File: config.mk
export PLATFORM = asap7
export DESIGN_NAME = alu_flag_unit
export DESIGN_NICKNAME = d
export VERILOG_FILES = /design/src/rtl/alu_defs.sv /design/src/rtl/alu_flag_calc.sv /design/src/rtl/alu_flag_unit.sv
export SDC_FILE = /design/constraint.sdc
export NUM_CORES = 1
export LEC_CHECK = 0
export BUFFER_PORTS_ARGS = -buffer_cell BUFx2_ASAP7_75t_R
export CORE_MARGIN = 3
export CORE_UTILIZATION = 35
export CORNER = TC
export DETAILED_ROUTE_END_ITERATION = 16
export MAX_ROUTING_LAYER = M5
export SLEW_MARGIN = 20
export SYNTH_ARGS = -nofsm -noshare
export SYNTH_HDL_FRONTEND = slang
export SYNTH_SLANG_ARGS = --single-unit
File: constraint.sdc
# times in ps, capacitances in fF
create_clock -name clock -period 480 [get_ports clock]
set_input_delay 48 -clock clock [delete_from_list [all_inputs] [get_ports clock]]
set_output_delay 48 -clock clock [all_outputs]
set_load 0.5 [all_outputs]
File: src/rtl/alu_defs.sv
// alu_defs: opcodes, flag bit positions, flag masks and FSM states shared by the ALU
package alu_defs;
  localparam int DW = 16;
  localparam logic [3:0] OP_ADD = 4'd0, OP_ADDC = 4'd1, OP_SUB = 4'd2, OP_SUBC = 4'd3;
  localparam logic [3:0] OP_CMP = 4'd4, OP_AND = 4'd5, OP_OR = 4'd6, OP_XOR = 4'd7;
  localparam logic [3:0] OP_MOV = 4'd8, OP_LSH = 4'd9, OP_ASH = 4'd10, OP_MUL = 4'd11;
  localparam int FLAG_C = 4, FLAG_Z = 3, FLAG_L = 2, FLAG_F = 1, FLAG_N = 0;
  localparam logic [4:0] MASK_ARITH = 5'b10010, MASK_CMP = 5'b01101, MASK_NONE = 5'b00000;
  typedef enum logic {ST_IDLE, ST_RUN} state_t;
  function automatic logic [4:0] flag_mask(input logic [3:0] op);
    return op <= OP_SUBC ? MASK_ARITH : op == OP_CMP ? MASK_CMP : MASK_NONE;
  endfunction
  function automatic logic writes_result(input logic [3:0] op);
    return op != OP_CMP && op <= OP_MUL;
  endfunction
endpackage

File: src/rtl/alu_flag_calc.sv
// alu_flag_calc: single-cycle ALU result, freshly computed flags and the per-opcode flag mask
module alu_flag_calc import alu_defs::*; (
  input  logic [3:0]    op,
  input  logic [DW-1:0] a,
  input  logic [DW-1:0] b,
  input  logic          cin,
  output logic [DW-1:0] res,
  output logic [4:0]    flags,
  output logic [4:0]    mask
);
  logic          is_sub, cy;
  logic [DW:0]   sum;
  always_comb begin
    is_sub = op == OP_SUB || op == OP_SUBC;
    cy = (op == OP_ADDC || op == OP_SUBC) && cin;
    sum = is_sub ? {1'b0, a} - {1'b0, b} - {{DW{1'b0}}, cy} : {1'b0, a} + {1'b0, b} + {{DW{1'b0}}, cy};
    flags = '0;
    flags[FLAG_C] = sum[DW];
    // same operand signs (add) or differing signs (sub), with the result sign moving away from a
    flags[FLAG_F] = ((a[DW-1] ^ b[DW-1]) == is_sub) && (sum[DW-1] != a[DW-1]);
    flags[FLAG_Z] = a == b;
    flags[FLAG_L] = b > a;
    flags[FLAG_N] = $signed(b) > $signed(a);
    res = (op == OP_ADD || op == OP_ADDC || is_sub) ? sum[DW-1:0] :
          op == OP_AND ? a & b :
          op == OP_OR  ? a | b :
          op == OP_XOR ? a ^ b :
          op == OP_MOV ? b : '0;
    mask = flag_mask(op);
  end
endmodule

File: src/rtl/alu_flag_unit.sv
// alu_flag_unit: execute-stage ALU with iterative shift/multiply and merged status-register flags
module alu_flag_unit import alu_defs::*; #(
  parameter int WIDTH      = DW,
  parameter int MUL_CYCLES = DW
) (
  input  logic             clock,
  input  logic             reset_n,
  input  logic             start,
  input  logic [3:0]       opcode,
  input  logic [WIDTH-1:0] a_in,
  input  logic [WIDTH-1:0] b_in,
  input  logic [4:0]       psr_in,
  output logic             busy,
  output logic             done,
  output logic [WIDTH-1:0] result,
  output logic             result_we,
  output logic [4:0]       flags_out,
  output logic             flags_we,
  output logic             illegal
);
  state_t           state, state_nx;
  logic [WIDTH-1:0] acc, mc, mp, calc_res, first_sh, first_val, step;
  logic [4:0]       calc_flags, calc_mask, mag, iter_cnt, cnt, psr_q;
  logic             is_mul, go_left, arith, accept, is_shift_in, is_mul_in, go_run, last;
  alu_flag_calc u_calc (
    .op   (opcode),
    .a    (a_in),
    .b    (b_in),
    .cin  (psr_in[FLAG_C]),
    .res  (calc_res),
    .flags(calc_flags),
    .mask (calc_mask)
  );
  // the capture edge already performs the first shift/multiply iteration
  always_comb begin
    accept = state == ST_IDLE && start;
    is_shift_in = opcode == OP_LSH || opcode == OP_ASH;
    is_mul_in = opcode == OP_MUL;
    mag = b_in[4] ? -b_in[4:0] : b_in[4:0];
    first_sh = mag == '0 ? a_in :
               b_in[4] ? {opcode == OP_ASH && a_in[WIDTH-1], a_in[WIDTH-1:1]} : {a_in[WIDTH-2:0], 1'b0};
    first_val = is_mul_in ? (b_in[0] ? a_in : '0) : is_shift_in ? first_sh : calc_res;
    iter_cnt = is_mul_in ? 5'(MUL_CYCLES - 1) : (is_shift_in && mag != '0) ? mag - 5'd1 : '0;
    go_run = accept && iter_cnt != '0;
    step = is_mul ? acc + (mp[0] ? mc : '0) :
           go_left ? {acc[WIDTH-2:0], 1'b0} : {arith && acc[WIDTH-1], acc[WIDTH-1:1]};
    last = cnt == 5'd1;
  end
  always_ff @(posedge clock or negedge reset_n)
    if (!reset_n) state <= ST_IDLE;
    else state <= state_nx;
  always_comb state_nx = state == ST_IDLE ? (go_run ? ST_RUN : ST_IDLE) : (last ? ST_IDLE : ST_RUN);
  always_comb busy = state == ST_RUN;
  always_ff @(posedge clock or negedge reset_n) begin
    if (!reset_n) begin
      done <= 1'b0;
      result_we <= 1'b0;
      flags_we <= 1'b0;
      illegal <= 1'b0;
      result <= '0;
      flags_out <= '0;
      acc <= '0;
      mc <= '0;
      mp <= '0;
      cnt <= '0;
      psr_q <= '0;
      is_mul <= 1'b0;
      go_left <= 1'b0;
      arith <= 1'b0;
    end else begin
      done <= 1'b0;
      result_we <= 1'b0;
      flags_we <= 1'b0;
      illegal <= 1'b0;
      if (accept) begin
        acc <= first_val;
        mc <= a_in << 1;
        mp <= b_in >> 1;
        cnt <= iter_cnt;
        is_mul <= is_mul_in;
        go_left <= !b_in[4];
        arith <= opcode == OP_ASH;
        psr_q <= psr_in;
        if (!go_run) begin
          done <= 1'b1;
          result_we <= writes_result(opcode);
          flags_we <= |calc_mask;
          illegal <= opcode > OP_MUL;
          flags_out <= (psr_in & ~calc_mask) | (calc_flags & calc_mask);
          if (writes_result(opcode)) result <= first_val;
        end
      end else if (busy) begin
        acc <= step;
        mc <= mc << 1;
        mp <= mp >> 1;
        cnt <= cnt - 5'd1;
        if (last) begin
          done <= 1'b1;
          result_we <= 1'b1;
          result <= step;
          flags_out <= psr_q;
        end
      end
    end
  end
endmodule

# Yosys cells after proc, flatten, opt, wreduce, memory -nomap -nowiden
# Cells that the tools add are included.
classes:
  reduce_logical: 23
  magnitude_cmp: 5
  add_sub_neg: 8
  muxes: 49
  n_eq_ne: 18
  n_bitwise: 9
op_table:
  columns: ["cell", "count"]
  rows:
  - ["$mux W16", 24]
  - ["$mux W5", 10]
  - ["$gt A16 B16 Y1", 2]
  - ["$add A16 B16 Y17", 1]
  - ["$add A17 B1 Y17", 1]
  - ["$mux W17", 1]
  - ["$sub A16 B16 Y17", 1]
  - ["$sub A17 B1 Y17", 1]
  - ["$add A16 B16 Y16", 1]
  - ["$and A16 B16 Y16", 1]
  - ["$eq A16 B16 Y1", 1]
  - ["$eq A4 B3 Y1 const B", 4]
  - ["$eq A4 B4 Y1 const B", 4]
  - ["$or A16 B16 Y16", 1]
  - ["$xor A16 B16 Y16", 1]
  - ["$mux W1", 13]
  - ["$and A5 B5 Y5", 2]
  - ["$reduce_bool A5 Y1", 2]
  - ["$sub A5 B1 Y5 const B", 2]
  - ["$eq A4 B2 Y1 const B", 2]
  - ["$logic_and A1 B1 Y1", 8]
  - ["$eq A5 B1 Y1 const B", 1]
  - ["$logic_not A5 Y1", 1]
  - ["$logic_or A1 B1 Y1", 5]
  - ["21 further kinds", 22]
totals:
  wordCells: 127
  out_inout_bits: 26
  input_bits: 44
  reg_bits: 87

# Depth between registers and ports, before layout
# Gate-level depths: netlist of run 1.
logic_depth:
  word_depth: 11
  mapped_depth: 16
  ltp_nobuf: 14

# By module
# Synthesis of run 1 repeated with hierarchy kept, for this count alone.
unflattened:
  hier_cells: 1293
  hier_area_um2: 157.887
by_module_without_submodules:
  columns: ["mod", "seq_area_each_um2", "area_each_um2", "cells_each", "n_inst"]
  rows:
  - ["alu_flag_unit", 32.222, 105.574, 805, 1]
  - ["alu_flag_calc", 0.000, 52.313, 488, 1]

# Worst setup path before layout of run 1
# Ideal clock, no wire load.
synth_timing:
  path_type: "in2reg"
  start: "in opcode[2]"
  end: "reg flags_out[4]"
  slack_ps: -30.0
  setup_ps: 8.7
  cell_stages: 15
  t_arrival_ps: 501.3
  path_buffers: 2
  required_ps: 471.3
  cell_sequence: "BUFx2 NOR2x1 BUFx2 AND3x1 FAx1 INVx1 FAx1 AND3x1 AOI21x1 AND4x2 OR5x1 AND2x2 OA211x2 OA211x2 AO221x1"
synth_between:
  elab_chain_cells: 9
  word_cells_on_any_way: 28
  classes_between: "add/sub (2); order compare (1); eq/ne (7); mux (6); bitwise (4); reduce/logical (8)"
synth_rtl:
  columns: ["element", "line", "text"]
  rows:
  - ["start, declared", "alu_flag_unit.sv:9", "input logic [3:0] opcode,"]
  - ["$eq A4 B1 Y1, or another cell as far along", "alu_flag_calc.sv:15", "cy = (op == OP_ADDC || op == OP_SUBC) && cin;"]
  - ["$logic_or A1 B1 Y1 (on tied branches)", "alu_flag_calc.sv:15, alu_flag_unit.sv:37", null]
  - ["$logic_and A1 B1 Y1 (on tied branches)", "alu_flag_calc.sv:15, alu_flag_unit.sv:43", null]
  - ["$add A17 B1 Y17, or another cell as far along", "alu_flag_calc.sv:16", "sum = is_sub ? {1'b0, a} - {1'b0, b} - {{DW{1'b0}}, cy} : {1'b0, a} + {1'b0, b} + {{DW{1'b0}}, cy};"]
  - ["$mux W17 or $mux W5 (tied branches)", "alu_flag_calc.sv:16, alu_flag_unit.sv:43", null]
  - ["$and A5 B5 Y5 or $reduce_bool A5 Y1 (tied branches)", "alu_flag_unit.sv:89, alu_flag_unit.sv:44", null]
  - ["$or A5 B5 Y5 or $logic_and A1 B1 Y1 (tied branches)", "alu_flag_unit.sv:89, alu_flag_unit.sv:44", null]
  - ["$mux W5 or $ne A2 B2 Y1 (tied branches)", null, null]
  - ["$mux W5 or $reduce_and A3 Y1 (tied branches)", null, null]
  - ["end signal, assigned", "alu_flag_unit.sv:89", "flags_out <= (psr_in & ~calc_mask) | (calc_flags & calc_mask);"]
  - ["end signal, assigned", "alu_flag_unit.sv:101", "flags_out <= psr_q;"]
  - ["end, declared", "alu_flag_unit.sv:17", "output logic [4:0] flags_out,"]
# Several ways; a longest one is shown, not always the timed one. The select of a mux whose other input is x is not followed.
# A chain may end at the register's enable or synchronous reset.

# Worst setup path in the final report of run 1
layout_timing:
  start: "reg acc[1]"
  end: "reg acc[13]"
layout_between:
  elab_chain_cells: 4
layout_rtl:
  columns: ["element", "line", "text"]
  rows:
  - ["start, declared", "alu_flag_unit.sv:22", "logic [WIDTH-1:0] acc, mc, mp, calc_res, first_sh, first_val, step;"]
  - ["start signal, assigned", "alu_flag_unit.sv:76", "acc <= first_val;"]
  - ["start signal, assigned", "alu_flag_unit.sv:93", "acc <= step;"]
  - ["$add A16 B16 Y16", "alu_flag_unit.sv:45", "step = is_mul ? acc + (mp[0] ? mc : '0) :"]
  - ["$mux W16", "alu_flag_unit.sv:45", null]
  - ["$mux W16", "alu_flag_unit.sv:92", "end else if (busy) begin"]
  - ["$mux W16", "alu_flag_unit.sv:75", "if (accept) begin"]
# No other way between the ends. The select of a mux whose other input is x is not followed.

==> results.toml, run 1 <==
[route]
vias_per_cell = 8.21
drt-pass1-iter-count = 4
drtIter0Drc = 274
route.detailed.drc = 0
antenna_left = 0
num_vias = 12100
routed_wl_um = 4210
wire_per_inst_um = 2.86

[power_and_ir_drop]
p_int_uw = 977
combinationalPowerShare_pct = 65.4
power_per_cell_area_mw_per_mm2 = 10800
finalPower_mw = 1.68
clkPwrFrac_pct = 7.5
seqPwrFrac_pct = 27.1
leakage_nw = 108
p_sw_share_pct = 41.9
netSwitchingPower_uw = 704
vdd_drop_max_mv = 3.37

[timing]
holdWs_ps = 12.9
finalHoldViolCount = 0
fmax_mhz = 2280
setup_tns_ps = 0
clock_skew_ps = 6.66
min_period_over_period_pct = 91.3
setup_violations = 0
setup_slack_ps = 41.6
rsz0062_at_grt = "false"
finalMaxSlewViolations = 0
period_needed_ps = 438
relSlewSlack_pct = 30.2
worstMarginPinSlew_ps = 223

[global_route]
grt_max_degree = 66
grt_pass1_wl_um = 6140
grt_usage_pct = 9.30
grt_pass1_vias = 10300
overflow = 0

[yosys]
ys_warn_count = 1
synth_cell_types = 42
ys_async_sr_fraction_pct = 100
synthFlopType = "DFFASRHQNx1"
synth-seq-cells = 85
synth_area_per_cell_um2 = 0.119
seq_area_frac_synth_pct = 22.6
syn-cell-area_um2 = 142
synthCells = 1195

[clocking]
clkSinkCount = 85
cts_tree = "built"
clk_path_buf_depth = 2
clk_pin_slew_ps = 28
cts-buffers-inserted = 9
postCtsSetupBuffers = 0
clock_latency_ps = 69
htree_num_levels = 3
cts-root-buf = "BUFx4"

[die]
num_io_pins = 70
core_um2 = 397
num_rows = 73
die_area_um2 = 685
die_w_um = 26.2
fp.dieH_um = 26.2
initial_core_util_pct = 35.9

[run]
cap_violations = 0

[finish]
area_delta_synth_final_pct = 8.92
fin_cells = 1473
layout-drive-gt1-share_pct = 39.2
diodes = 0
final_nets = 1380

[worst_setup_path]
critPathKind = "flop to flop"
endpoint_kind = "flop"
worstSetupStartpointType = "flop"
cp_max_fo = 3
arrival_ps = 501
cp.required_ps = 542

[worst_hold_path]
hold_class = "input pin to async pin"

[placed_design]
pre_cts_ws_ps = 10.5
placedCellCount = 1452
dp_hpwl_um = 3320
portBuffers = 69
place_congestion = 0.714

[status]
status = "finished clean"
what timing repair did:
item | 4_1_cts | 5_1_grt
endpoints found under the setup margin | 0 | 0
resized for setup | 0 | 0
endpoints found under the hold margin | 5 | 0
hold buffers | 5 | 0
final cells by class:
class                           count  area [µm²]
Clock inverter                      5       0.423
Tie cell                           85        3.72
Fill cell                        2027         242
Multi-Input combinational cell    886        97.5
Clock buffer                       11        1.17
Sequential cell                    85        32.2
Inverter                          127        5.58
Timing Repair Buffer              128        10.2
Tap cell                          146        4.26
stage by stage:
stage	utilization, %	instance area [µm²]
floorplan	-	146
global placement	38.6	153
detailed placement	38.6	153
CTS	39.1	155
global route	39.1	155
finish	39.1	155
layout by cell type, fill, tap and decap left out, types with 12 or more instances in the layout:
cell and instances:
TIEHIx1 85, AO221x1 25, XOR2x2 16, INVx1 125
DFFASRHQNx1 85, AO21x1 119, FAx1 14, NAND2x1 62
OR4x1 12, OAI21x1 22, OR2x2 60, BUFx2 74
MAJx2 15, AND3x1 56, OR3x1 52, AO32x1 12
OA21x2 47, BUFx3 53, XNOR2x2 40, AOI21x1 58
NOR2x1 34, OA211x2 94, AND2x2 71
worst paths after layout:
path,start,to,slack (ps),cells past startpoint
setup / recovery,acc[1],acc[13],42,13
hold / removal,reset_n,mc[14],13,1
setup reg to reg,acc[1],acc[13],42,13
hold reg to reg,mp[12],mp[11],48,1
max in group asynchronous,reset_n,acc[5],345,2
min in group clock,psr_in[3],psr_q[3],17,3
Yosys cell counts (all sizes together) (35+ instances only):
master,number,share of area (%)
OR3,52,3.2
AOI21,58,4.8
INV,127,3.9
AO21,119,7.3
NOR2,35,2.1
BUF,96,5.0
XNOR2,41,4.6
DFFASRHQN,85,23
OA211,94,7.7
OR2,60,3.7
AND2,71,4.4
OA21,47,3.4
NAND2,62,3.8
AND3,56,3.4
power by group through the flow:
stage / registers [mW] / logic (mW) / clock network, mW
3_5_place_dp: 0.460 / 1.10 / 0
6_report: 0.455 / 1.10 / 0.126
4_1_cts: 0.454 / 1.10 / 0.128
3_3_place_gp: 0.460 / 1.09 / 0
2_1_floorplan: 0.434 / 0.961 / 0
5_1_grt: 0.463 / 1.15 / 0.134
kinds of logic after synthesis:
family / count (synthesis) / synth area share [%]
AOI/OAI and AO/OA: 427 / 34.8
xor gates and xnor gates: 57 / 6.43
adders and majority gates: 29 / 3.39
buffers and inverters: 223 / 8.93
DFF: 85 / 22.6
other: 1 / 0.0307
and+or+nand+nor: 373 / 23.8
worst max-delay path, stage by stage, from the launching register on:
cell and delay (ps):
DFFASRHQNx1 73, OR3x1 45, AO21x1 29, AOI22x1 18, INVx1 15, FAx1 43
NAND2x1 21, AND4x1 25, OA21x2 26, OA21x2 27, XOR2x2 27, AND2x2 21
OR3x1 28, OA211x2 35
flip-flops by register name, summed over array words and instances, names as in the netlist, 5 cells and up:
signal     cells
acc           16
mc            15
mp            15
flags_out      5
result        16
cnt            5
psr_q          5
routing by layer:
layer,vias up,global-route usage (%),routed length [µm]
M3,895,13.5,1890
M2,6779,17.1,1600
M6,0,-,0
M7,-,-,0
M1,4347,-,-
M5,0,1.44,122
M4,79,2.79,592
Note: power is estimated with default switching activity, not from simulation.
==> inputs of run 2 (changes only) <==
--- a/config.mk
+++ b/config.mk
@@ -5,6 +5,7 @@
 export SDC_FILE = /design/constraint.sdc
 export NUM_CORES = 1
 export LEC_CHECK = 0
+export ABC_AREA = 1
 export BUFFER_PORTS_ARGS = -buffer_cell BUFx2_ASAP7_75t_R
 export CORE_MARGIN = 3
 export CORE_UTILIZATION = 35
==> results.toml, run 2 <==
[status]
status = "finished clean"

[placed_design]
dp_hpwl_um = 2930
portBuffers = 69
placedCellCount = 1459
place_congestion = 0.650
dpl_cell_area_um2 = 147

[finish]
layout-drive-gt1-share_pct = 23.2
top_regs = "acc (16), result (16)"
fin_cells = 1478
diodes = 0
final_util_pct = 38.9
fillCellCount = 2031
final_area_um2 = 149
final_common_cell = "INVx1"
mostFrequentLayoutCells = "206 x INVx1, 113 x AO21x1, 109 x NAND2x1"
area_delta_synth_final_pct = 9.24
final_nets = 1388

[yosys]
seq_area_frac_synth_pct = 23.7
ys_async_sr_fraction_pct = 100
synth_commonest_cells = "206 x INVx1, 113 x AO21x1, 110 x NAND2x1, 100 x NOR2x1, 85 x DFFASRHQNx1"
synth_top_area_share_pct = 23.7
synth_area_per_cell_um2 = 0.114
synth_most_common_cell = "INVx1"
ys_warn_count = 1
yosys.area.top_type = "DFFASRHQNx1"
syn-cell-area_um2 = 136
synthFlopType = "DFFASRHQNx1"
synth-seq-cells = 85
synth.area.top_cells = "DFFASRHQNx1 24%, AO21x1 7.3%, NAND2x1 7.1%"
synth_cell_types = 42
synthCells = 1197

[die]
num_io_pins = 70
die_w_um = 25.7
num_rows = 72
fp.dieH_um = 25.7
core_um2 = 382
initial_core_util_pct = 35.6
die_area_um2 = 661

[timing]
min_period_over_period_pct = 89.3
fmax_mhz = 2330
rsz0062_at_grt = "false"
clock_skew_ps = 5.69
holdWs_ps = 1.92
worstMarginPinSlew_ps = 214
relSlewSlack_pct = 33.2
period_needed_ps = 429
finalMaxSlewViolations = 0
setup_tns_ps = 0
setup_violations = 0
finalHoldViolCount = 0

[route]
routed_wl_um = 3600
drt-pass1-iter-count = 4
drtIter0Drc = 231
wire_per_inst_um = 2.44
route.detailed.drc = 0
vias_per_cell = 7.35
num_vias = 10900
antenna_left = 0

[worst_setup_path]
critPathKind = "flop to flop"
crit_path_max_incr_delay_ps = 99
cp.required_ps = 528
path_cells = "NOR2x1 -> NAND2x1 -> NAND2x1 -> AOI21x1 -> FAx1 -> NAND3x1 -> AOI21x1 -> OAI21x1 -> OAI21x1 -> AOI21x1 -> NOR2x1 -> OA21x2 -> OAI21x1 -> OAI21x1 -> AOI21x1"
endpoint_kind = "flop"
worstSetupStartpointType = "flop"
cp_max_fo = 8
worst_path_max_delay_cell = "DFFASRHQNx1"
arrival_ps = 477

[clocking]
cts-buffers-inserted = 9
clk_path_buf_depth = 2
clock_latency_ps = 68
htree_num_levels = 3
clk_pin_slew_ps = 28
clkSinkCount = 85
cts_tree = "built"
cts-root-buf = "BUFx4"

[power_and_ir_drop]
vdd_drop_max_mv = 2.76
p_int_uw = 829
seqPwrFrac_pct = 27.2
power_per_cell_area_mw_per_mm2 = 10400
p_sw_share_pct = 46.3
leakage_nw = 99.6
clkPwrFrac_pct = 8.0
netSwitchingPower_uw = 714
combinationalPowerShare_pct = 64.9

[run]
cap_violations = 0

[global_route]
grt_pass1_vias = 9503
overflow = 0
grt_max_degree = 65
grt_usage_pct = 8.34
grt_pass1_wl_um = 5430

[worst_hold_path]
hold_class = "input pin to async pin"
-- run 2: changes by cell type after synthesis, sizes merged, moves of 33 or more --
cell / delta
OA211: -87
INV: +83
NOR2: +66
OAI21: +60
NAND2: +51
OR2: -51
OR3: -33
-- run 2: metal layers --
| layer | part of all wire [%] | vias to the layer above | global-route usage, % | routed length [µm] |
|---|---|---|---|---|
| M7 | 0 | - | - | 0 |
| M6 | 0 | 0 | - | 0 |
| M5 | 3.1 | 0 | 1.64 | 111 |
| M4 | 11 | 63 | 1.58 | 381 |
| M3 | 46 | 636 | 12.0 | 1640 |
| M2 | 41 | 6062 | 15.9 | 1470 |
| M1 | - | 4097 | - | - |
-- run 2: area by class of cell --
cell class	instances	area (µm²)	area share, %
multi-input combinational	836	89.6	60.3
tap	144	4.20	2.83
tie	85	3.72	2.50
sequential	85	32.2	21.7
inverter	210	9.26	6.23
timing repair buffer	103	8.14	5.47
clock inverter	5	0.437	0.294
clock buffer	10	1.09	0.736
-- run 2: per-stage QoR --
| stage | total power, mW | setup WS [ps] |
|---|---|---|
| after CTS | 1.55 | 51.3 |
| final | 1.54 | 51.3 |
| after global placement | 1.42 | 41.0 |
| after detailed placement | 1.43 | 36.8 |
| after global routing | 1.62 | 29.5 |
| after floorplan | 1.27 | 4.19 |
-- run 2: cell families (layout without fill, tap and decap cells) --
logic type	Yosys count	count (layout)	synth area share, %
AOI/OAI and AO/OA	413	413	34.4
and+or+nand+nor	367	367	24.4
buffers and inverters	275	328	10.5
DFF	85	85	23.7
xor gates and xnor gates	41	41	4.83
adders and majority gates	15	15	2.20
other	1	85	0.0322
-- run 2: final timing paths --
path / startpoint / to / slack (ps) / depth (start not counted)
min reg2reg: flags_out[3] / flags_out[3] / 56 / 1
min in group clock: psr_in[4] / psr_q[4] / 6 / 2
max: mp[0] / acc[13] / 51 / 15
max in group asynchronous: reset_n / result_we / 337 / 2
max reg2reg: mp[0] / acc[13] / 51 / 15
min: reset_n / flags_out[3] / 2 / 1
-- run 2: timing repair --
| action | in CTS | in global routing |
|---|---|---|
| endpoints found under the hold margin | 4 | 0 |
| setup buffers | 0 | 0 |
| hold buffers | 4 | 0 |
| gates resized for setup | 0 | 0 |
-- run 2: power by group through the flow --
stage / clock network (mW) / logic, mW / registers (mW)
5_1_grt: 0.131 / 1.06 / 0.426
3_5_place_dp: 0 / 1.00 / 0.425
4_1_cts: 0.125 / 1.01 / 0.419
6_report: 0.123 / 1.00 / 0.419
3_3_place_gp: 0 / 0.997 / 0.425
2_1_floorplan: 0 / 0.862 / 0.412
-- run 2: critical path: cells and delay by family (launching register included) --
| family | cells | cell delay [ps] |
|---|---|---|
| AND/OR/NAND/NOR | 5 | 108 |
| adder cells (fa/ha/maj) | 1 | 30 |
| flip-flops | 1 | 99 |
| AO/OA/AOI/OAI | 9 | 169 |
==> inputs of run 3 (changes only) <==
--- a/config.mk
+++ b/config.mk
@@ -7,11 +7,14 @@
 export LEC_CHECK = 0
 export ABC_AREA = 1
 export BUFFER_PORTS_ARGS = -buffer_cell BUFx2_ASAP7_75t_R
+export CELL_PAD_IN_SITES_DETAIL_PLACEMENT = 2
+export CELL_PAD_IN_SITES_GLOBAL_PLACEMENT = 2
 export CORE_MARGIN = 3
-export CORE_UTILIZATION = 35
+export CORE_UTILIZATION = 43
 export CORNER = TC
 export DETAILED_ROUTE_END_ITERATION = 16
 export MAX_ROUTING_LAYER = M5
+export PLACE_DENSITY_LB_ADDON = 0.1
 export SLEW_MARGIN = 20
 export SYNTH_ARGS = -nofsm -noshare
 export SYNTH_HDL_FRONTEND = slang
==> constraint.sdc (replaced) <==
# times in ps, capacitances in fF
create_clock -name clock -period 530 [get_ports clock]
set_input_delay 53 -clock clock [delete_from_list [all_inputs] [get_ports clock]]
set_output_delay 53 -clock clock [all_outputs]
set_load 0.5 [all_outputs]
==> results.toml, run 3 (same netlist as run 2, synthesis figures left out) <==
[status]
status = "finished clean"

[worst_setup_path]
endpoint_kind = "flop"
critPathKind = "flop to flop"
crit_path_start = "mp[0]"
cp_max_fo = 9
critPathTopFamily = "compound AO/OA/AOI/OAI gates"
crit_path_max_incr_delay_ps = 102
cp.required_ps = 580
path_cells = "NOR2x1 -> NAND2x1 -> NAND2x1 -> AOI21x1 -> FAx1 -> NAND3x1 -> AOI21x1 -> OAI21x1 -> OAI21x1 -> AOI21x1 -> OAI21x1 -> XOR2x2 -> AOI21x1 -> OAI21x1 -> AOI21x1"
rrSetupSlack_ps = 87
rr_endpoint = "acc[15]"
arrival_ps = 492
endpoint = "acc[15]"
cpMostUsedCell = "AOI21x1"
cp.buffers_inverters = 0
rr_startpoint = "mp[0]"
worst_path_max_delay_cell = "DFFASRHQNx1"
worstRegToRegCells = 15
cp.depth = 15
worstSetupStartpointType = "flop"

[global_route]
overflow = 0
grt_max_degree = 65
grt_usage_pct = 11.3
grt_pass1_wl_um = 6130
grt_pass1_vias = 10300

[clocking]
clk_path_buf_depth = 2
ctsResizeCount = 0
cts-buffers-inserted = 9
clk_pin_slew_ps = 32
htree_num_levels = 3
cts_tree = "built"
postCtsSetupBuffers = 0
clock_latency_ps = 69
clkSinkCount = 85
cts-root-buf = "BUFx4"

[finish]
multi_input_area_um2 = 89.5
top_regs = "acc (16), result (16)"
register_area_um2 = 32.2
area_delta_synth_final_pct = 8.66
layout-drive-gt1-share_pct = 22.8
fillCellCount = 2250
final_nets = 1380
diodes = 0
fin_cells = 1455
mostFrequentLayoutCells = "206 x INVx1, 113 x AO21x1, 110 x NAND2x1"
final_common_cell = "INVx1"

[power_and_ir_drop]
leakage_nw = 98.8
vdd_drop_max_mv = 2.28
power_per_cell_area_mw_per_mm2 = 9700

[placed_design]
dp_hpwl_um = 3350
placedCellCount = 1435
portBuffers = 69
pre_cts_ws_ps = 63.0
place_congestion = 0.635

[timing]
finalMaxSlewViolations = 0
setup_violations = 0
fmax_mhz = 2260
worstMarginPinSlew_ps = 238
rsz0062_at_grt = "false"
min_period_over_period_pct = 83.5
relSlewSlack_pct = 25.6
holdWs_ps = 6.03
clock_skew_ps = 5.48
period_needed_ps = 443
setup_slack_ps = 87.4
setup_tns_ps = 0
finalHoldViolCount = 0

[die]
initial_core_util_pct = 44.5
num_io_pins = 70
fp.dieH_um = 23.8
die_area_um2 = 566
num_rows = 64
die_w_um = 23.8
core_um2 = 306

[route]
routed_wl_um = 4140
route.detailed.drc = 0
drtIter0Drc = 217
vias_per_cell = 7.67
drt-pass1-iter-count = 4
wire_per_inst_um = 2.84
antenna_left = 0
num_vias = 11200

[run]
cap_violations = 0

[worst_hold_path]
hold_class = "input pin to async pin"
[run 3: changes by cell type in the layout (fill, tap and decap cells not counted), sizes merged]
cell / before / now
INV: 215 / 214
CKINVDC: 0 / 1
BUF: 113 / 106
[run 3: area by class of cell]
cell class,instances,share of cell area (%)
repair buffers,95,4.99
multi-input cells,836,60.5
tie cells,85,2.52
clock inverters,5,0.473
clock buffers,11,0.898
well taps,128,2.52
flip-flops and latches,85,21.8
inverters,210,6.26
[run 3: how the worst min path moves through the flow]
stage | startpoint | end | slack (ps) | cells past startpoint
floorplan | reset_n | acc[0] | 32 | 0
global placement | mp[14] | mp[14] | 57 | 1
detailed placement | flags_out[3] | flags_out[3] | 57 | 1
CTS | psr_in[1] | psr_q[1] | 0.7 | 2
global route | psr_in[4] | psr_q[4] | 3 | 2
finish | reset_n | flags_out[4] | 6 | 1
[run 3: metal layers]
metal,wire (µm),global-route usage (%)
M2,1710,20.8
M4,323,1.68
M6,0,-
M3,1980,17.4
M5,129,2.07
M7,0,-
[run 3: what timing repair did]
| action | 4_1_cts | 5_1_grt |
|---|---|---|
| hold buffers | 3 | 1 |
| endpoints found under the hold margin | 3 | 1 |
| setup endpoints to repair | 0 | 0 |
[run 3: through the flow]
| stage | total power, mW | util, % | area (µm²) |
|---|---|---|---|
| after floorplan | 1.15 | - | 140 |
| after detailed placement | 1.31 | 47.5 | 146 |
| after CTS | 1.44 | 48.3 | 148 |
| after global placement | 1.30 | 47.5 | 146 |
| final | 1.43 | 48.3 | 148 |
| after global routing | 1.50 | 48.3 | 148 |
[run 3: report_power, final]
part           internal (mW)  switching (mW)
clock network         0.0521          0.0798
registers              0.314          0.0684
logic                  0.391           0.529
